Note: the PDK is modified. The flow below ran on ASAP7 with modified .lib files, in which the cells' delays, pin capacitances and power were randomly rescaled. The results are therefore not those of the original ASAP7. The other PDK files (.lef, .gds, wire RC) are unchanged.

===== src/rtl/logic_sweep_ctrl.sv =====
// logic_sweep_ctrl
// Drives all 16 input vectors into a 4-input combinational block and samples
// its output G. It builds the truth table, counts its ones and compares the
// result against an expected mask.
//
// Build option: define LOGIC_SWEEP_GRAY_EN to walk the vectors in Gray order,
// so that only one input toggles per step. By default the order is binary.
// Either way, each sampled bit lands at the index of its minterm, so the
// results do not depend on the walk order.

module logic_sweep_ctrl #(
    parameter int          SETTLE = 1,         // hold cycles per vector, 1..15
    parameter logic [15:0] EXPECT = 16'h131F   // expected truth table
) (
    input  logic        clk,
    input  logic        rst_n,
    input  logic        start,
    input  logic        abort,
    output logic        vec_w,
    output logic        vec_x,
    output logic        vec_y,
    output logic        vec_z,
    input  logic        g_in,
    output logic        busy,
    output logic        done,
    output logic [15:0] table_out,
    output logic [4:0]  ones,
    output logic        match
);

    typedef enum logic [1:0] {
        ST_IDLE  = 2'd0,
        ST_SWEEP = 2'd1,
        ST_DONE  = 2'd2
    } state_t;

    localparam logic [3:0] SETTLE_L = 4'(SETTLE);

    // Maps a step index onto the minterm that is applied at that step.
    function automatic logic [3:0] seq_of(input logic [3:0] k);
`ifdef LOGIC_SWEEP_GRAY_EN
        return k ^ (k >> 1);
`else
        return k;
`endif
    endfunction

    // Number of ones in a 16-bit table. The result is 5 bits wide so that
    // an all-ones table reports 16 instead of wrapping to 0.
    function automatic logic [4:0] popcount16(input logic [15:0] v);
        logic [4:0] sum;
        sum = '0;
        for (int i = 0; i < 16; i++) begin
            sum = sum + {4'd0, v[i]};
        end
        return sum;
    endfunction

    state_t      state_q, state_d;
    logic [3:0]  k_q, k_d;
    logic [3:0]  cnt_q, cnt_d;
    logic [15:0] shadow_q, shadow_d;
    logic [3:0]  vec_q, vec_d;
    logic        busy_q, busy_d;
    logic        done_q, done_d;
    logic [15:0] table_q, table_d;
    logic [4:0]  ones_q, ones_d;
    logic        match_q, match_d;
    logic [3:0]  seq_cur;
    logic [3:0]  seq_nxt;

    // Next-state logic. The shadow table fills up while the sweep runs.
    // The visible results are overwritten only on the edge that enters
    // DONE, so an abort leaves the previous results untouched.
    always_comb begin
        state_d  = state_q;
        k_d      = k_q;
        cnt_d    = cnt_q;
        shadow_d = shadow_q;
        vec_d    = vec_q;
        busy_d   = busy_q;
        done_d   = 1'b0;
        table_d  = table_q;
        ones_d   = ones_q;
        match_d  = match_q;
        seq_cur  = seq_of(k_q);
        seq_nxt  = seq_of(k_q + 4'd1);

        case (state_q)
            ST_IDLE: begin
                vec_d  = 4'd0;
                busy_d = 1'b0;
                if (start && !abort) begin
                    state_d  = ST_SWEEP;
                    k_d      = 4'd0;
                    cnt_d    = SETTLE_L;
                    shadow_d = 16'h0000;
                    vec_d    = seq_of(4'd0);
                    busy_d   = 1'b1;
                end
            end

            ST_SWEEP: begin
                if (abort) begin
                    state_d  = ST_IDLE;
                    busy_d   = 1'b0;
                    vec_d    = 4'd0;
                    shadow_d = 16'h0000;
                end else if (cnt_q <= 4'd1) begin
                    // The vector has been held for SETTLE cycles, so G
                    // is captured at this edge.
                    shadow_d[seq_cur] = g_in;
                    if (k_q != 4'd15) begin
                        k_d   = k_q + 4'd1;
                        vec_d = seq_nxt;
                        cnt_d = SETTLE_L;
                    end else begin
                        state_d = ST_DONE;
                        busy_d  = 1'b0;
                        vec_d   = 4'd0;
                        done_d  = 1'b1;
                        table_d = shadow_d;
                        ones_d  = popcount16(shadow_d);
                        match_d = (shadow_d == EXPECT);
                    end
                end else begin
                    cnt_d = cnt_q - 4'd1;
                end
            end

            ST_DONE: begin
                state_d = ST_IDLE;
                vec_d   = 4'd0;
                busy_d  = 1'b0;
            end

            default: begin
                state_d = ST_IDLE;
                vec_d   = 4'd0;
                busy_d  = 1'b0;
            end
        endcase
    end

    // State and output registers. Reset clears every output, including
    // the last truth table, and takes priority over start and abort.
    always_ff @(posedge clk) begin
        if (!rst_n) begin
            state_q  <= ST_IDLE;
            k_q      <= 4'd0;
            cnt_q    <= 4'd0;
            shadow_q <= 16'h0000;
            vec_q    <= 4'd0;
            busy_q   <= 1'b0;
            done_q   <= 1'b0;
            table_q  <= 16'h0000;
            ones_q   <= 5'd0;
            match_q  <= 1'b0;
        end else begin
            state_q  <= state_d;
            k_q      <= k_d;
            cnt_q    <= cnt_d;
            shadow_q <= shadow_d;
            vec_q    <= vec_d;
            busy_q   <= busy_d;
            done_q   <= done_d;
            table_q  <= table_d;
            ones_q   <= ones_d;
            match_q  <= match_d;
        end
    end

    assign vec_w     = vec_q[3];
    assign vec_x     = vec_q[2];
    assign vec_y     = vec_q[1];
    assign vec_z     = vec_q[0];
    assign busy      = busy_q;
    assign done      = done_q;
    assign table_out = table_q;
    assign ones      = ones_q;
    assign match     = match_q;

endmodule

===== config.mk =====
export PLATFORM = asap7
export DESIGN_NAME = logic_sweep_ctrl
export DESIGN_NICKNAME = d
export VERILOG_FILES = /design/src/rtl/logic_sweep_ctrl.sv
export SDC_FILE = /design/constraint.sdc
export NUM_CORES = 1
export LEC_CHECK = 0
export ABC_AREA = 0
export BC_NLDM_LIB_FILES = /design/modified/asap7sc7p5t_AO_RVT_FF_nldm_211120.lib /design/modified/asap7sc7p5t_INVBUF_RVT_FF_nldm_220122.lib /design/modified/asap7sc7p5t_OA_RVT_FF_nldm_211120.lib /design/modified/asap7sc7p5t_SIMPLE_RVT_FF_nldm_211120.lib /design/modified/asap7sc7p5t_SEQ_RVT_FF_nldm_220123.lib
export BUFFER_PORTS_ARGS = -buffer_cell BUFx2_ASAP7_75t_R
export CAP_MARGIN = 20
export CORE_MARGIN = 1
export CORE_UTILIZATION = 30
export CORNER = BC
export DETAILED_ROUTE_END_ITERATION = 8
export GPL_TIMING_DRIVEN = 0
export PLACE_DENSITY = 0.6
export SLEW_MARGIN = 30
export SYNTH_ARGS = -nofsm -noshare
export SYNTH_HDL_FRONTEND = slang
export SYNTH_SLANG_ARGS = --single-unit

===== constraint.sdc =====
# times in ps, capacitances in fF
create_clock -name clk -period 1240 [get_ports clk]
set_input_delay 124 -clock clk [delete_from_list [all_inputs] [get_ports clk]]
set_output_delay 124 -clock clk [all_outputs]
set_load 1 [all_outputs]

===== asap7_excerpts/config.mk =====
# Excerpt of asap7/config.mk
# A value set with ?= is a default, which the design's own settings replace.
export DONT_USE_CELLS          = *x1p*_ASAP7* *xp*_ASAP7*
export DONT_USE_CELLS          += SDF* ICG*
export MIN_ROUTING_LAYER       ?= M2
export MIN_CLK_ROUTING_LAYER   ?= M4
export MAX_ROUTING_LAYER       ?= M7

===== asap7_excerpts/tech.lef =====
# Excerpt of asap7/lef/asap7_tech_1x_201209.lef
LAYER M1
  TYPE ROUTING ;
  DIRECTION VERTICAL ;
  PITCH 0.036 ;
  WIDTH 0.018 ;
END M1
LAYER M2
  TYPE ROUTING ;
  DIRECTION HORIZONTAL ;
  WIDTH 0.018 ;
  PITCH 0.045 0.036 ;
END M2
LAYER M3
  TYPE ROUTING ;
  DIRECTION VERTICAL ;
  PITCH 0.036 ;
  WIDTH 0.018 ;
END M3
LAYER M4
  TYPE ROUTING ;
  DIRECTION HORIZONTAL ;
  PITCH 0.048 ;
  WIDTH 0.024 ;
END M4
LAYER M5
  TYPE ROUTING ;
  DIRECTION VERTICAL ;
  PITCH 0.048 ;
  WIDTH 0.024 ;
END M5
LAYER M6
  TYPE ROUTING ;
  DIRECTION HORIZONTAL ;
  PITCH 0.064 ;
  WIDTH 0.032 ;
END M6
LAYER M7
  TYPE ROUTING ;
  DIRECTION VERTICAL ;
  PITCH 0.064 ;
  WIDTH 0.032 ;
  TYPE ROUTING ;
  DIRECTION VERTICAL ;
END M7
# Excerpt of asap7/lef/asap7sc7p5t_28_R_1x_220121a.lef
SITE asap7sc7p5t
  CLASS CORE ;
  SIZE 0.054 BY 0.270 ;
END asap7sc7p5t

===== asap7_excerpts/setRC.tcl =====
# Excerpt of asap7/setRC.tcl
# kohm/um and fF/um, for estimates until the routed wires are extracted.
set_layer_rc -layer M2 -resistance 4.62311E-02 -capacitance 1.84542E-01
set_layer_rc -layer M3 -resistance 3.63251E-02 -capacitance 1.53955E-01
set_layer_rc -layer M4 -resistance 2.03083E-02 -capacitance 1.89434E-01
set_layer_rc -layer M5 -resistance 1.93005E-02 -capacitance 1.71593E-01
set_layer_rc -layer M6 -resistance 1.18619E-02 -capacitance 1.76146E-01
set_layer_rc -layer M7 -resistance 1.25311E-02 -capacitance 1.47030E-01
set_wire_rc -signal -resistance 3.23151E-02 -capacitance 1.73323E-01
set_wire_rc -clock -resistance 5.13971E-02 -capacitance 1.44549E-01

===== asap7_excerpts/modified/cells.lib =====
/* Modified .lib (not the original ASAP7 values) */
/* Excerpt of the modified library that the flow read. It holds, for a selection of cell families,
   the type with the most total area after synthesis of run 1. Some cells of the worst setup path
   after layout of run 1 are included. Delay tables are given for some arcs of that path, cut to the
   rows and columns near its slews and loads. Where several tables fit an arc's edges, the slowest
   sets its delay; tables that set no delay on this path are left out. Further tables are examples,
   with their first few index points only. All files have the units and conditions of the first.
   Everything else is left out. */
/* /design/modified/asap7sc7p5t_AO_RVT_FF_nldm_211120.lib (modified) */
library (asap7sc7p5t_AO_RVT_FF_nldm_211120) {
  delay_model : table_lookup;
  capacitive_load_unit (1,ff);
  leakage_power_unit : "1pW";
  time_unit : "1ps";
  voltage_unit : "1V";
  input_threshold_pct_fall : 50;
  input_threshold_pct_rise : 50;
  nom_voltage : 0.77;
  output_threshold_pct_fall : 50;
  output_threshold_pct_rise : 50;
  slew_lower_threshold_pct_fall : 10;
  slew_lower_threshold_pct_rise : 10;
  slew_upper_threshold_pct_fall : 90;
  slew_upper_threshold_pct_rise : 90;
  lu_table_template (delay_template_7x7_x1) {
    variable_1 : input_net_transition;
    variable_2 : total_output_net_capacitance;
  }
  cell (AO21x1_ASAP7_75t_R) {
    area : 0.08748;
    leakage_power () {
      value : 69.7128;
    }
    pin (Y) {
      direction : output;
      function : "(A1 * A2) + (B)";
      timing () {
        related_pin : "A1";
        timing_sense : positive_unate;
        timing_type : combinational;
        cell_rise (delay_template_7x7_x1) {
          index_1 ("5, 10, 20");
          index_2 ("0.72, 1.44, 2.88");
          values ( \
            "9.59829, 11.369, 14.5405", \
            "10.2817, 12.0553, 15.2226", \
            "11.4133, 13.2193, 16.4203" \
          );
        }
      }
    }
    pin (A1) {
      direction : input;
      capacitance : 0.824611;
      rise_capacitance : 0.824611;
      fall_capacitance : 0.813424;
    }
    pin (A2) {
      direction : input;
      capacitance : 0.84345;
      rise_capacitance : 0.84345;
      fall_capacitance : 0.843221;
    }
    pin (B) {
      direction : input;
      capacitance : 0.843836;
      rise_capacitance : 0.833668;
      fall_capacitance : 0.843836;
    }
  }
}
/* /design/modified/asap7sc7p5t_INVBUF_RVT_FF_nldm_220122.lib (modified) */
library (asap7sc7p5t_INVBUF_RVT_FF_nldm_211120) {
  lu_table_template (delay_template_7x7_x1) {
    variable_1 : input_net_transition;
    variable_2 : total_output_net_capacitance;
  }
  cell (BUFx2_ASAP7_75t_R) {
    area : 0.0729;
    leakage_power () {
      value : 72.1922;
    }
    pin (Y) {
      direction : output;
      function : "A";
      timing () {
        related_pin : "A";
        timing_sense : positive_unate;
        timing_type : combinational;
        cell_fall (delay_template_7x7_x1) {
          index_1 ("5, 10, 20");
          index_2 ("2.88, 5.76, 11.52, 23.04");
          values ( \
            "13.2647, 16.5078, 22.4085, 33.8484", \
            "14.6583, 17.8766, 23.7755, 35.2281", \
            "17.3225, 20.5431, 26.4061, 37.8524" \
          );
        }
      }
    }
    pin (A) {
      direction : input;
      capacitance : 0.755925;
      rise_capacitance : 0.755925;
      fall_capacitance : 0.755485;
    }
  }
  cell (INVx1_ASAP7_75t_R) {
    area : 0.04374;
    leakage_power () {
      value : 50.2289;
    }
    pin (Y) {
      direction : output;
      function : "!A";
      timing () {
        related_pin : "A";
        timing_sense : negative_unate;
        timing_type : combinational;
        cell_fall (delay_template_7x7_x1) {
          index_1 ("20, 40");
          index_2 ("1.44, 2.88, 5.76");
          values ( \
            "9.44899, 13.3538, 19.7618", \
            "12.1055, 17.3857, 25.3424" \
          );
        }
      }
    }
    pin (A) {
      direction : input;
      capacitance : 0.916179;
      rise_capacitance : 0.916129;
      fall_capacitance : 0.916179;
    }
  }
}
/* /design/modified/asap7sc7p5t_OA_RVT_FF_nldm_211120.lib (modified) */
library (asap7sc7p5t_OA_RVT_FF_nldm_211120) {
  lu_table_template (delay_template_7x7_x1) {
    variable_1 : input_net_transition;
    variable_2 : total_output_net_capacitance;
  }
  power_lut_template (power_template_7x7_x1) {
    variable_1 : input_transition_time;
    variable_2 : total_output_net_capacitance;
  }
  cell (OA211x2_ASAP7_75t_R) {
    area : 0.11664;
    leakage_power () {
      value : 126.35;
    }
    pin (Y) {
      direction : output;
      function : "(A1 * B * C) + (A2 * B * C)";
      internal_power () {
        related_pin : "C";
        when : "(!A1 * A2 * B)";
        rise_power (power_template_7x7_x1) {
          index_1 ("5, 10");
          index_2 ("1.44, 2.88");
          values ( \
            "0.357969, 0.367327", \
            "0.354649, 0.363691" \
          );
        }
      }
    }
    pin (A1) {
      direction : input;
      capacitance : 0.730574;
      rise_capacitance : 0.724463;
      fall_capacitance : 0.730574;
    }
    pin (A2) {
      direction : input;
      capacitance : 0.770066;
      rise_capacitance : 0.76959;
      fall_capacitance : 0.770066;
    }
    pin (B) {
      direction : input;
      capacitance : 0.589973;
      rise_capacitance : 0.589973;
      fall_capacitance : 0.580893;
    }
    pin (C) {
      direction : input;
      capacitance : 0.603802;
      rise_capacitance : 0.603802;
      fall_capacitance : 0.592842;
    }
  }
  cell (OAI21x1_ASAP7_75t_R) {
    area : 0.11664;
    pin (Y) {
      direction : output;
      function : "(!A1 * !A2) + (!B)";
      timing () {
        related_pin : "B";
        timing_sense : negative_unate;
        timing_type : combinational;
        when : "(!A1 * A2)";
        cell_fall (delay_template_7x7_x1) {
          index_1 ("10, 20");
          index_2 ("0.72, 1.44, 2.88");
          values ( \
            "5.99376, 7.21278, 9.46923", \
            "7.44585, 9.03895, 11.7297" \
          );
        }
      }
    }
    pin (A1) {
      direction : input;
      capacitance : 1.67293;
      rise_capacitance : 1.67293;
      fall_capacitance : 1.65364;
    }
    pin (A2) {
      direction : input;
      capacitance : 1.45654;
      rise_capacitance : 1.45477;
      fall_capacitance : 1.45654;
    }
    pin (B) {
      direction : input;
      capacitance : 1.8615;
      rise_capacitance : 1.86066;
      fall_capacitance : 1.8615;
    }
  }
}
/* /design/modified/asap7sc7p5t_SIMPLE_RVT_FF_nldm_211120.lib (modified) */
library (asap7sc7p5t_SIMPLE_RVT_FF_nldm_250407) {
  lu_table_template (delay_template_7x7) {
    variable_1 : input_net_transition;
    variable_2 : total_output_net_capacitance;
  }
  power_lut_template (power_template_7x7) {
    variable_1 : input_transition_time;
    variable_2 : total_output_net_capacitance;
  }
  cell (AND2x2_ASAP7_75t_R) {
    area : 0.08748;
    cell_leakage_power : 94.1312;
    leakage_power () {
      value : 94.1312;
    }
    pin (Y) {
      direction : output;
      function : "(A * B)";
      timing () {
        related_pin : "A";
        timing_sense : positive_unate;
        timing_type : combinational;
        cell_fall (delay_template_7x7) {
          index_1 ("40, 80");
          index_2 ("1.44, 2.88");
          values ( \
            "21.3194, 23.3228", \
            "27.659, 29.8296" \
          );
        }
      }
    }
    pin (A) {
      direction : input;
      capacitance : 0.565527;
      rise_capacitance : 0.565527;
      fall_capacitance : 0.554236;
    }
    pin (B) {
      direction : input;
      capacitance : 0.577011;
      rise_capacitance : 0.576139;
      fall_capacitance : 0.577011;
    }
  }
  cell (FAx1_ASAP7_75t_R) {
    area : 0.20412;
    cell_leakage_power : 207.965;
    leakage_power () {
      value : 207.965;
    }
    pin (CON) {
      direction : output;
      function : "(!A * !B) + (!A * !CI) + (!B * !CI)";
      timing () {
        related_pin : "B";
        timing_sense : negative_unate;
        timing_type : combinational;
        when : "(A * !CI)";
        cell_fall (delay_template_7x7) {
          index_1 ("40, 80");
          index_2 ("1.44, 2.88, 5.76");
          values ( \
            "21.4035, 27.3612, 37.6564", \
            "27.0337, 34.8151, 47.6075" \
          );
        }
      }
    }
    pin (SN) {
      direction : output;
      function : "(A * B * !CI) + (A * !B * CI) + (!A * B * CI) + (!A * !B * !CI)";
    }
    pin (A) {
      direction : input;
      capacitance : 2.53367;
      rise_capacitance : 2.53367;
      fall_capacitance : 2.53134;
    }
    pin (B) {
      direction : input;
      capacitance : 2.78006;
      rise_capacitance : 2.776;
      fall_capacitance : 2.78006;
    }
    pin (CI) {
      direction : input;
      capacitance : 2.0476;
      rise_capacitance : 2.04481;
      fall_capacitance : 2.0476;
    }
  }
  cell (NAND2x1_ASAP7_75t_R) {
    area : 0.08748;
    cell_leakage_power : 108.074;
    leakage_power () {
      value : 108.074;
    }
    pin (Y) {
      direction : output;
      function : "(!A) + (!B)";
      timing () {
        related_pin : "A";
        timing_sense : negative_unate;
        timing_type : combinational;
        cell_rise (delay_template_7x7) {
          index_1 ("20, 40, 80");
          index_2 ("1.44, 2.88");
          values ( \
            "11.0182, 14.073", \
            "14.6795, 18.6598", \
            "20.0004, 25.2428" \
          );
        }
      }
      internal_power () {
        related_pin : "B";
        rise_power (power_template_7x7) {
          index_1 ("5, 10, 20");
          index_2 ("0.72, 1.44, 2.88");
          values ( \
            "0.258992, 0.283162, 0.305277", \
            "0.236216, 0.257186, 0.281577", \
            "0.228164, 0.240709, 0.257539" \
          );
        }
      }
    }
    pin (A) {
      direction : input;
      capacitance : 1.51057;
      rise_capacitance : 1.51057;
      fall_capacitance : 1.46343;
    }
    pin (B) {
      direction : input;
      capacitance : 1.51277;
      rise_capacitance : 1.51052;
      fall_capacitance : 1.51277;
    }
  }
  cell (NOR2x1_ASAP7_75t_R) {
    area : 0.08748;
    cell_leakage_power : 43.1205;
    leakage_power () {
      value : 43.1205;
    }
    pin (Y) {
      direction : output;
      function : "(!A * !B)";
      timing () {
        related_pin : "A";
        timing_sense : negative_unate;
        timing_type : combinational;
        cell_rise (delay_template_7x7) {
          index_1 ("5, 10, 20");
          index_2 ("0.72, 1.44");
          values ( \
            "5.07968, 6.49394", \
            "5.9921, 7.4515", \
            "7.16759, 8.9076" \
          );
        }
      }
    }
    pin (A) {
      direction : input;
      capacitance : 1.39448;
      rise_capacitance : 1.34752;
      fall_capacitance : 1.39448;
    }
    pin (B) {
      direction : input;
      capacitance : 1.41336;
      rise_capacitance : 1.41336;
      fall_capacitance : 1.41085;
    }
  }
  cell (OR4x1_ASAP7_75t_R) {
    area : 0.10206;
    cell_leakage_power : 107.898;
    leakage_power () {
      value : 107.898;
    }
    pin (Y) {
      direction : output;
      function : "(A) + (B) + (C) + (D)";
      timing () {
        related_pin : "A";
        timing_sense : positive_unate;
        timing_type : combinational;
        cell_rise (delay_template_7x7) {
          index_1 ("5, 10");
          index_2 ("0.72, 1.44");
          values ( \
            "9.16288, 11.0548", \
            "10.4721, 12.3663" \
          );
        }
      }
    }
    pin (A) {
      direction : input;
      capacitance : 0.709484;
      rise_capacitance : 0.709484;
      fall_capacitance : 0.70781;
    }
    pin (B) {
      direction : input;
      capacitance : 0.662737;
      rise_capacitance : 0.650316;
      fall_capacitance : 0.662737;
    }
    pin (C) {
      direction : input;
      capacitance : 0.661321;
      rise_capacitance : 0.647639;
      fall_capacitance : 0.661321;
    }
    pin (D) {
      direction : input;
      capacitance : 0.680878;
      rise_capacitance : 0.666004;
      fall_capacitance : 0.680878;
    }
  }
  cell (XOR2x2_ASAP7_75t_R) {
    area : 0.16038;
    cell_leakage_power : 249.198;
    leakage_power () {
      value : 249.198;
    }
    pin (Y) {
      direction : output;
      function : "(A * !B) + (!A * B)";
      timing () {
        related_pin : "B";
        timing_sense : non_unate;
        timing_type : combinational;
        cell_rise (delay_template_7x7) {
          index_1 ("20, 40, 80");
          index_2 ("1.44, 2.88");
          values ( \
            "20.9807, 22.922", \
            "24.258, 26.1907", \
            "29.0355, 30.9707" \
          );
        }
      }
    }
    pin (A) {
      direction : input;
      capacitance : 1.33441;
      rise_capacitance : 1.23108;
      fall_capacitance : 1.33441;
    }
    pin (B) {
      direction : input;
      capacitance : 1.44953;
      rise_capacitance : 1.44953;
      fall_capacitance : 1.44077;
    }
  }
}
/* /design/modified/asap7sc7p5t_SEQ_RVT_FF_nldm_220123.lib (modified) */
library (asap7sc7p5t_SEQ_RVT_FF_nldm_220123) {
  lu_table_template (delay_template_7x7) {
    variable_1 : input_net_transition;
    variable_2 : total_output_net_capacitance;
  }
  power_lut_template (passive_power_template_7x1) {
    variable_1 : input_transition_time;
  }
  cell (DFFHQNx1_ASAP7_75t_R) {
    area : 0.2916;
    leakage_power () {
      value : 134.121;
    }
    pin (QN) {
      direction : output;
      function : "IQN";
      timing () {
        related_pin : "CLK";
        timing_sense : non_unate;
        timing_type : rising_edge;
        cell_rise (delay_template_7x7) {
          index_1 ("5, 10, 20");
          index_2 ("0.72, 1.44");
          values ( \
            "25.9913, 28.5564", \
            "27.2024, 29.7369", \
            "29.1766, 31.7433" \
          );
        }
      }
    }
    pin (CLK) {
      direction : input;
      capacitance : 0.720374;
      rise_capacitance : 0.71408;
      fall_capacitance : 0.720374;
      internal_power () {
        when : "(!D * !QN)";
        fall_power (passive_power_template_7x1) {
          index_1 ("5, 10");
          values ( \
            "1.1971, 1.18744" \
          );
        }
      }
    }
    pin (D) {
      direction : input;
      capacitance : 0.857463;
      rise_capacitance : 0.857463;
      fall_capacitance : 0.854573;
    }
    ff (IQN,IQNN) {
      clocked_on : "CLK";
      next_state : "!D";
    }
  }
}

(results with the modified .lib)
Use of the excerpt's cells after synthesis of run 1
cells by type
  cell              number  total area (µm²)
  DFFHQNx1          54      15.746
  OA211x2           23      2.683
  NAND2x1           28      2.449
  INVx1             55      2.406
  AND2x2            27      2.362
  FAx1              10      2.041
  AO21x1            19      1.662
  BUFx2             17      1.239
  OR4x1             11      1.123
  NOR2x1            10      0.875
  OAI21x1           7       0.816
  XOR2x2            4       0.642
  other types (17)  95      10.352
  total             360     44.396

Slew, load and delay along the final worst setup path of run 1
Loads are pin plus wire capacitance. Wire resistance can move a delay away from a plain table lookup.

start of the path
  path type = input to register
  input arrival = 124.0 ps

arcs
  cell     arc        edge in and out  input wire delay (ps)  slew at the input (ps)  fanout  load (fF)  arc delay (ps)
  BUFx2    A to Y     fall to fall     0.1                    0.2                     4       4.25       13.1
  BUFx2    A to Y     fall to fall     0.5                    12.7                    10      12.54      24.5
  NAND2x1  A to Y     fall to rise     1.7                    31.5                    1       1.90       14.2
  OAI21x1  B to Y     rise to fall     0.1                    16.1                    2       1.77       8.9
  INVx1    A to Y     fall to rise     0.1                    11.0                    3       5.96       19.2
  FAx1     CI to SN   rise to fall     0.8                    36.1                    1       2.92       54.8
  FAx1     B to SN    fall to rise     0.2                    53.4                    1       3.17       58.1
  FAx1     B to CON   rise to fall     0.5                    61.0                    1       2.85       31.1
  FAx1     CON to SN  fall to rise     0.0                    39.0                    1       1.00       15.8
  INVx1    A to Y     rise to fall     0.0                    30.6                    1       2.69       14.8
  FAx1     A to CON   fall to rise     0.2                    19.1                    3       5.51       36.8
  FAx1     CON to SN  rise to fall     0.0                    69.4                    3       3.31       27.0
  AND2x2   A to Y     fall to fall     0.3                    60.0                    1       2.10       25.4
  FAx1     CI to CON  fall to rise     0.1                    9.0                     2       2.30       20.0
  XOR2x2   B to Y     rise to rise     0.1                    40.5                    1       1.47       24.3
  XNOR2x2  B to Y     rise to rise     0.1                    7.2                     1       0.81       14.7
  OA211x2  A2 to Y    rise to rise     0.1                    5.2                     1       0.96       13.8

at the end point
  arrival time = 545.7 ps
  required time = 1275.9 ps
  path slack = 730.2 ps

(results with the modified .lib)
==> flow_metrics.tcl, run 1 <==
set metrics [dict create \
    status "finished, final reports clean" \
    syn_to_final_growth_pct 12.78 \
    vdd_ir_drop_max_mv 0.7595 \
    hold_path_end "cnt_q[3]" \
    crit_path_start_kind "primary input" \
    pwr-share-clk_pct 26.5 \
    grt_max_degree 17 \
    cp-end-kind "flip-flop" \
    min_period_ps 509.8 \
    rr_worst_depth 14 \
    cp_top_family "adder cells" \
    leakage_uw 0.03688 \
    netSwitchingPower_uw 35.72 \
    insertion_delay_ps 42 \
    drive_gt1_share_pct 37.75 \
    final_hold_viol_count 0 \
    drc 0 \
    clk_pin_slew_ps 24 \
    synth-seq-cells 54 \
    rows 44 \
    crit_top_cell "FAx1" \
    slew_headroom_pct 78.30 \
    max_cap_violations 0 \
    ant_nets 0 \
    yosys_warnings 1 \
    dieArea_um2 200.6 \
    rsz0062_at_grt "false" \
    period_share_pct 41.11 \
    seq_area_frac_synth_pct 35.47 \
    die_height_um 14.16 \
    syn-instance-count 360 \
    clockBufferDepth 2 \
    numCtsBuffers 5 \
    timing.reg2reg.setup_slack_ps 748 \
    diodes 0 \
    tns_ps 0 \
    drv_slew 0 \
    grt_first_pass_wirelength_um 1438 \
    intPower_uw 125.4 \
    crit_path_max_fanout 10 \
    cp.required_ps 1276 \
    crit_buf_inv 4 \
    htree_levels 2 \
    critPathKind "in2reg" \
    core-area_um2 143.7 \
    tightestPinTransition_ps 69.43 \
    cts_tree "done" \
    vias_per_cell 6.461 \
    cp.arrival_ps 546 \
    holdPathStages 2 \
    reg2reg_to "ones[2]" \
    synth_fp_nets 375 \
    cts_resized 0 \
    swShare_pct 22.16 \
    initial_core_util_pct 30.89 \
    fin_nets 414 \
    syn-cell-area_um2 44.40 \
    root_buffer "BUFx4" \
    cpPeakStageDelay_ps 64 \
    fillerInstances 715 \
    r2r-start "k_q[2]" \
    first_pass_iters 4 \
    dpl.hpwl_um 686.4 \
    path_cells "BUFx2 > BUFx2 > NAND2x1 > OAI21x1 > INVx1 > FAx1 > FAx1 > FAx1 > INVx1 > FAx1 > AND2x2 > FAx1 > XOR2x2 > XNOR2x2 > OA211x2" \
    fp.dieW_um 14.16 \
    comb_power_share_pct 6.6 \
    power_density_mw_per_mm2 3220 \
    via_count 3153 \
    dp_cells 480 \
    drt_iter0_markers 41 \
    fin_worst_skew_ps 3.361 \
    drt_wl_total_um 892 \
    avgSynthCellArea_um2 0.1233 \
    critPathSlowestCell "FAx1" \
    fmax_mhz 1962 \
    grt_pass1_vias 2954 \
    io_buffers 32 \
    cts_setup_buffers 0 \
    grt_usage_pct 5.611 \
    power_frac_seq_pct 66.9 \
    cts_sinks 54 \
    gp_congestion 0.5472 \
    wl_per_cell_um 1.828 \
    instances_no_fill 488 \
    synth_cell_types 29 \
    synthArstFlopShare_pct 0 \
    setup-violations-final 0 \
    postCtsHoldBufs 0 \
    min_from "cnt_q[3]" \
    synth_ff_type "DFFHQNx1" \
    grt-ovfl-total 0 \
    pin_count 33 \
    hp-class "reg2reg" \
]
[flip-flops by register name (all words and copies together), names as in the netlist]
name / flops
cnt_q: 4
done: 1
k_q: 4
table_out: 16
vec_q: 4
busy: 1
state_q: 2
shadow_q: 16
match: 1
ones: 5
[synth_stat cells (10+ instances only)]
cell type | count | area [um^2]
OR4x1 | 11 | 1.123
FAx1 | 10 | 2.041
OA211x2 | 23 | 2.683
DFFHQNx1 | 54 | 15.75
OA21x2 | 21 | 2.143
INVx1 | 55 | 2.406
AND2x2 | 27 | 2.362
NAND2x1 | 28 | 2.449
BUFx2 | 17 | 1.239
NOR2x1 | 10 | 0.8748
OAI22x1 | 14 | 2.041
AO21x1 | 19 | 1.662
AND3x1 | 14 | 1.225
[cells by family after synthesis]
group           share of synthesized area (%)
buf+inv                                 11.03
flops                                   35.47
fa+ha+maj                               4.598
xor+xnor                                1.806
compound gates                          22.23
simple gates                            24.86
[tightest hold or removal path, delay by kind of cell (launching register included)]
family                 cells  cell delay (ps)
and+or+nand+nor            1                9
DFF                        1               34
buffers and inverters      1                5
[layer usage]
metal	routed length (um)	part of all wire, %	global-route usage, %
M2	370	41	12.51
M3	445	50	11.48
M4	51	5.7	1.591
M5	25	2.8	1.597
M6	0	0	0
M7	0	0	0
[power by group through the flow]
stage               registers (uW)  clock network (uW)  logic (uW)
finish                         108                42.7        10.7
global route                   108                45.3        11.1
CTS                            108                43.4        10.7
detailed placement             112                   0        10.7
global placement               112                   0        10.7
floorplan                      112                   0        9.15
[cell usage in the layout (no fill, tap or decap), drive strengths merged]
master  netlist  routed
OA211        23      23
XOR2          4       4
OA21         21      21
FA           10      10
AND2         28      28
BUF          28      66
DFFHQN       54      54
AND4          7       7
AOI21         2       2
OAI21         7       7
OR2           3       3
AOI22         1       1
AO21         19      19
OA22          1       1
OR4          12      12
NAND3         1       1
AND3         14      14
OAI22        14      14
OR3           9       9
XNOR2         1       1
AND5          7       7
INV          56      58
NOR2         10      10
NAND2        28      28
[worst max-delay path by stage]
stage                     cells after the start  slack (ps)  startpoint      end
after floorplan                              13         728        g_in  ones[2]
after global placement                       14         687        g_in  ones[2]
after detailed placement                     15         681        g_in  ones[2]
after CTS                                    15         729        g_in  ones[2]
after global routing                         15         717        g_in  ones[2]
final                                        15         730        g_in  ones[2]
[cell type report]
class                           count  area [um^2]  area share [%]
Inverter                           56        2.464           4.921
Multi-Input combinational cell    222        23.75           47.44
Clock inverter                      2       0.1458          0.2912
Clock buffer                        6       0.6269           1.252
Buffer                             28        2.435           4.863
Tap cell                           88        2.566           5.125
Timing Repair Buffer               32        2.333           4.659
Sequential cell                    54        15.75           31.45
[metrics by stage]
| step | setup WS [ps] | utilization [%] | instance area [um^2] | hold WS, ps | power (uW) |
|---|---|---|---|---|---|
| floorplan | 727.8 | - | 44.40 | 36.80 | 121.4 |
| global placement | 687.2 | 34.30 | 49.30 | 38.04 | 122.9 |
| detailed placement | 681.0 | 34.30 | 49.30 | 38.28 | 122.9 |
| CTS | 728.8 | 34.84 | 50.07 | 38.65 | 161.9 |
| global route | 717.4 | 34.84 | 50.07 | 39.74 | 164.3 |
| finish | 730.2 | 34.84 | 50.07 | 38.65 | 161.2 |
Note: power is estimated with default switching activity, not from simulation.
==> run 2: changes to the inputs <==
==> constraint.sdc (replaced) <==
# times in ps, capacitances in fF
create_clock -name clk -period 500 [get_ports clk]
set_input_delay 50 -clock clk [delete_from_list [all_inputs] [get_ports clk]]
set_output_delay 50 -clock clk [all_outputs]
set_load 1 [all_outputs]
(results with the modified .lib)
==> run 2 against run 1 <==
Against the previous run: setup slack worse by 710 ps; flip-flop and latch count stayed put; clock skew up 0.50 ps; cell count up 0.41%; first-iteration DRC count rose by 4.9%; clock power is 150% higher; die area stayed put; wire length rose by 0.11%; critical path type is now reg2reg.
==> flow_metrics.tcl, run 2 (synthesis results as in run 1) <==
set metrics [dict create \
    status "finished, final reports clean" \
    insertion_delay_ps 43 \
    dpl.hpwl_um 686.4 \
    grt_max_degree 17 \
    core-area_um2 143.7 \
    power_density_mw_per_mm2 7966 \
    gp_congestion 0.5472 \
    final_hold_viol_count 0 \
    leakage_uw 0.03702 \
    htree_levels 2 \
    clk_pin_slew_ps 25 \
    clockBufferDepth 2 \
    first_pass_iters 4 \
    syn_to_final_growth_pct 13.17 \
    vias_per_cell 6.508 \
    critPathKind "reg2reg" \
    cts_tree "done" \
    drive_gt1_share_pct 38.06 \
    postCtsHoldBufs 0 \
    wl_per_cell_um 1.822 \
    hp-class "in2reg" \
    grt-ovfl-total 0 \
    diodes 0 \
    whs_ps 29.35 \
    vdd_ir_drop_max_mv 1.887 \
    drt_wl_total_um 893 \
    rows 44 \
    die_height_um 14.16 \
    cp-end-kind "flip-flop" \
    grt_first_pass_wirelength_um 1438 \
    cts_resized 0 \
    fin_nets 416 \
    fin_worst_skew_ps 3.863 \
    ant_nets 0 \
    crit_path_max_fanout 9 \
    drv_slew 0 \
    fmax_mhz 2071 \
    root_buffer "BUFx4" \
    drt_iter0_markers 43 \
    tns_ps 0 \
    final_common_cell "INVx1" \
    tightestPinTransition_ps 60.90 \
    cts_sinks 54 \
    setup-violations-final 0 \
    dieArea_um2 200.6 \
    fp.dieW_um 14.16 \
    drc 0 \
    min_period_ps 482.8 \
    initial_core_util_pct 30.89 \
    cp.arrival_ps 520 \
    rsz0062_at_grt "false" \
    grt_usage_pct 5.611 \
    grt_pass1_vias 2954 \
    crit_path_start_kind "flip-flop" \
    max_cap_violations 0 \
    cts_setup_buffers 0 \
    rr_worst_depth 15 \
    holdPathStages 2 \
    slew_headroom_pct 80.97 \
    pin_count 33 \
    period_share_pct 96.56 \
    via_count 3189 \
    cp.required_ps 537 \
    numCtsBuffers 5 \
    final_cell_mix "INVx1, DFFHQNx1, BUFx2" \
    io_buffers 32 \
]
-- run 2: report_power, final --
part | internal [uW] | switching [uW]
sequential | 266 | 0.849
combinational | 9.98 | 17.0
clock | 35.0 | 70.8
total | 312 | 88.7
-- run 2: per-stage QoR --
stage | instances | utilization (%) | total power [uW] | setup WS (ps) | area [um^2]
after floorplan | 360 | - | 300.9 | 38.50 | 44.40
after global placement | 480 | 34.30 | 304.8 | 11.31 | 49.30
after detailed placement | 480 | 34.30 | 304.9 | 4.351 | 49.30
after CTS | 488 | 34.84 | 401.5 | 5.720 | 50.07
after global routing | 490 | 34.96 | 407.8 | 5.560 | 50.24
final | 490 | 34.96 | 400.2 | 17.19 | 50.24
-- run 2: final cells by class --
| cell class | count | area [um^2] |
|---|---|---|
| plain buffers | 28 | 2.435 |
| flip-flops and latches | 54 | 15.75 |
| multi-input cells | 222 | 23.75 |
| fillers | 715 | 93.46 |
| well taps | 88 | 2.566 |
| inverters | 56 | 2.464 |
| repair buffers | 34 | 2.508 |
| clock inverters | 2 | 0.1458 |
| clock buffers | 6 | 0.6269 |
-- run 2: path summary, 6_finish.rpt --
check	from	to	slack [ps]
worst max register to register	k_q[2]	ones[2]	17
worst min-delay path	rst_n	done	29
worst min register to register	cnt_q[3]	cnt_q[3]	39
worst max-delay path	k_q[2]	ones[2]	17
-- run 2: per-layer routing --
layer / wire (um) / GRT usage, % / vias up
M7: 0 / 0 / -
M6: 0 / 0 / 0
M5: 25 / 1.597 / 0
M4: 52 / 1.591 / 28
M3: 443 / 11.48 / 137
M2: 371 / 12.51 / 1757
M1: - / - / 1267
-- run 2: worst max-delay path: stages (launching register included) --
cell,delay (ps)
DFFHQNx1,47
INVx1,30
OR4x1,35
NAND2x1,8
OA21x2,15
INVx1,14
FAx1,51
FAx1,58
FAx1,47
INVx1,15
FAx1,57
AND2x2,24
FAx1,20
XOR2x2,24
XNOR2x2,15
OA211x2,14
==> run 3: changes to the inputs <==
--- a/config.mk
+++ b/config.mk
@@ -15,6 +15,7 @@
 export DETAILED_ROUTE_END_ITERATION = 8
 export GPL_TIMING_DRIVEN = 0
 export PLACE_DENSITY = 0.6
+export RECOVER_POWER = 25
 export SLEW_MARGIN = 30
 export SYNTH_ARGS = -nofsm -noshare
 export SYNTH_HDL_FRONTEND = slang
(results with the modified .lib)
==> run 3 against run 2 <==
Against the previous run: sequential share of layout area hardly changed; register-to-register slack about the same; wire length up 0.11%; global-route usage unchanged; clock skew hardly changed; count of clock-buffer cells in the layout unchanged; critical path depth unchanged; die area unchanged; combinational power barely moved; sequential power is essentially flat; first-iteration DRC count grew 2.3%; critical endpoint unchanged.
==> flow_metrics.tcl, run 3 (synthesis results as in run 1) <==
set metrics [dict create \
    min_from "rst_n" \
    die_height_um 14.16 \
    core-area_um2 143.7 \
    final_common_cell "INVx1" \
    root_buffer "BUFx4" \
    cts_sinks 54 \
    grt_max_degree 17 \
    clockBufferDepth 2 \
    cp.required_ps 537 \
    timing.reg2reg.setup_slack_ps 17 \
    fin_nets 416 \
    crit_top_cell "FAx1" \
    wl_per_cell_um 1.824 \
    gp_congestion 0.5472 \
    max_cap_violations 0 \
    drv_slew 0 \
    hp-class "in2reg" \
    critPathSlowestCell "FAx1" \
    crit_path_max_fanout 9 \
    vias_per_cell 6.471 \
    cts_tree "done" \
    hold_path_end "done" \
    cpPeakStageDelay_ps 58 \
    power_density_mw_per_mm2 7964 \
    dpl.hpwl_um 686.4 \
    dieArea_um2 200.6 \
    period_share_pct 96.60 \
    rows 44 \
    tightestPinTransition_ps 60.89 \
    setup-violations-final 0 \
    first_pass_iters 4 \
    htree_levels 2 \
    diodes 0 \
    io_buffers 32 \
    final_hold_viol_count 0 \
    slew_headroom_pct 80.97 \
    grt_pass1_vias 2954 \
    initial_core_util_pct 30.89 \
    r2r-start "k_q[2]" \
    p_total_uw 400.0 \
    drc 0 \
    critPathKind "reg2reg" \
    postCtsHoldBufs 0 \
    reg2reg_to "ones[2]" \
    final_cell_mix "INVx1, DFFHQNx1, BUFx2" \
    grt-ovfl-total 0 \
    insertion_delay_ps 43 \
    drt_iter0_markers 44 \
    drt_wl_total_um 894 \
    rsz0062_at_grt "false" \
    dp_slack_ps 4.351 \
    ant_nets 0 \
    numCtsBuffers 5 \
    via_count 3171 \
    dp_cells 480 \
    clk_pin_slew_ps 25 \
    crit_path_start_kind "flip-flop" \
    fmax_mhz 2070 \
    holdPathStages 2 \
    path_cells "INVx1 > OR4x1 > NAND2x1 > OA21x2 > INVx1 > FAx1 > FAx1 > FAx1 > INVx1 > FAx1 > AND2x2 > FAx1 > XOR2x2 > XNOR2x2 > OA211x2" \
    fp.dieW_um 14.16 \
    grt_usage_pct 5.611 \
    drt-m2-wl_um 373 \
    wl_m4_um 51 \
    cp-end-kind "flip-flop" \
    min_period_ps 483.0 \
    pin_count 33 \
    instances_no_fill 490 \
    cp.arrival_ps 520 \
    syn_to_final_growth_pct 13.14 \
    grt_first_pass_wirelength_um 1438 \
    status "finished, final reports clean" \
    vdd_ir_drop_max_mv 1.887 \
    rr_worst_depth 15 \
    drive_gt1_share_pct 37.81 \
    wl_m3_um 443 \
    leakage_uw 0.03695 \
    finalWorstSetupSlack_ps 16.99 \
    fin_worst_skew_ps 3.878 \
    tns_ps 0 \
]
==> run 3: cell types whose count changed in the layout (fill, tap and decap cells not counted) <==
| cell | delta |
|---|---|
| OR4x1 | +1 |
| OR4x2 | -1 |
==> run 3: worst max-delay path by stage <==
stage	from	to	slack, ps	cells after the start
2_1_floorplan	k_q[2]	ones[2]	39	14
3_3_place_gp	k_q[2]	ones[2]	11	14
3_5_place_dp	k_q[2]	ones[2]	4	14
4_1_cts	k_q[2]	ones[2]	6	14
5_1_grt	k_q[2]	ones[2]	6	15
6_report	k_q[2]	ones[2]	17	15
==> run 3: repair_timing <==
item / CTS / global route
setup buffers: 0 / 2
resized for setup: 0 / 0
hold endpoints to repair: 0 / 0
setup endpoints to repair: 0 / 2
==> run 3: critical path, delay by kind of cell (launching register included) <==
kind	cells	cell delay (ps)
xor+xnor	2	39
flops	1	48
buf+inv	3	60
simple gates	3	67
fa+ha+maj	5	233
compound gates	2	29
==> run 3: layer usage <==
| layer | vias up | GRT usage, % | share of wire (%) |
|---|---|---|---|
| M1 | 1267 | - | - |
| M2 | 1753 | 12.51 | 42 |
| M3 | 125 | 11.48 | 50 |
| M4 | 26 | 1.591 | 5.7 |
| M5 | 0 | 1.597 | 2.8 |
| M6 | 0 | 0 | 0 |
| M7 | - | 0 | 0 |
==> run 3: area by class of cell <==
cell class / instances / area, um^2
Inverter: 56 / 2.464
Clock inverter: 2 / 0.1458
Timing Repair Buffer: 34 / 2.508
Sequential cell: 54 / 15.75
Buffer: 28 / 2.435
Fill cell: 716 / 93.47
Multi-Input combinational cell: 222 / 23.74
Tap cell: 88 / 2.566
Clock buffer: 6 / 0.6269
==> run 3: stage by stage <==
step,hold slack (ps),utilization [%],cell area [um^2]
5_1_grt,29.24,34.95,50.23
3_3_place_gp,38.04,34.30,49.30
6_report,29.28,34.95,50.23
4_1_cts,29.43,34.84,50.07
3_5_place_dp,38.28,34.30,49.30
2_1_floorplan,36.80,-,44.40
==> run 3: power by group <==
group	internal (uW)	total, uW	switching, uW
Sequential	266	267	0.849
Clock	35.0	106	70.6
Combinational	9.97	27.0	17.0
Total	311	400	88.5
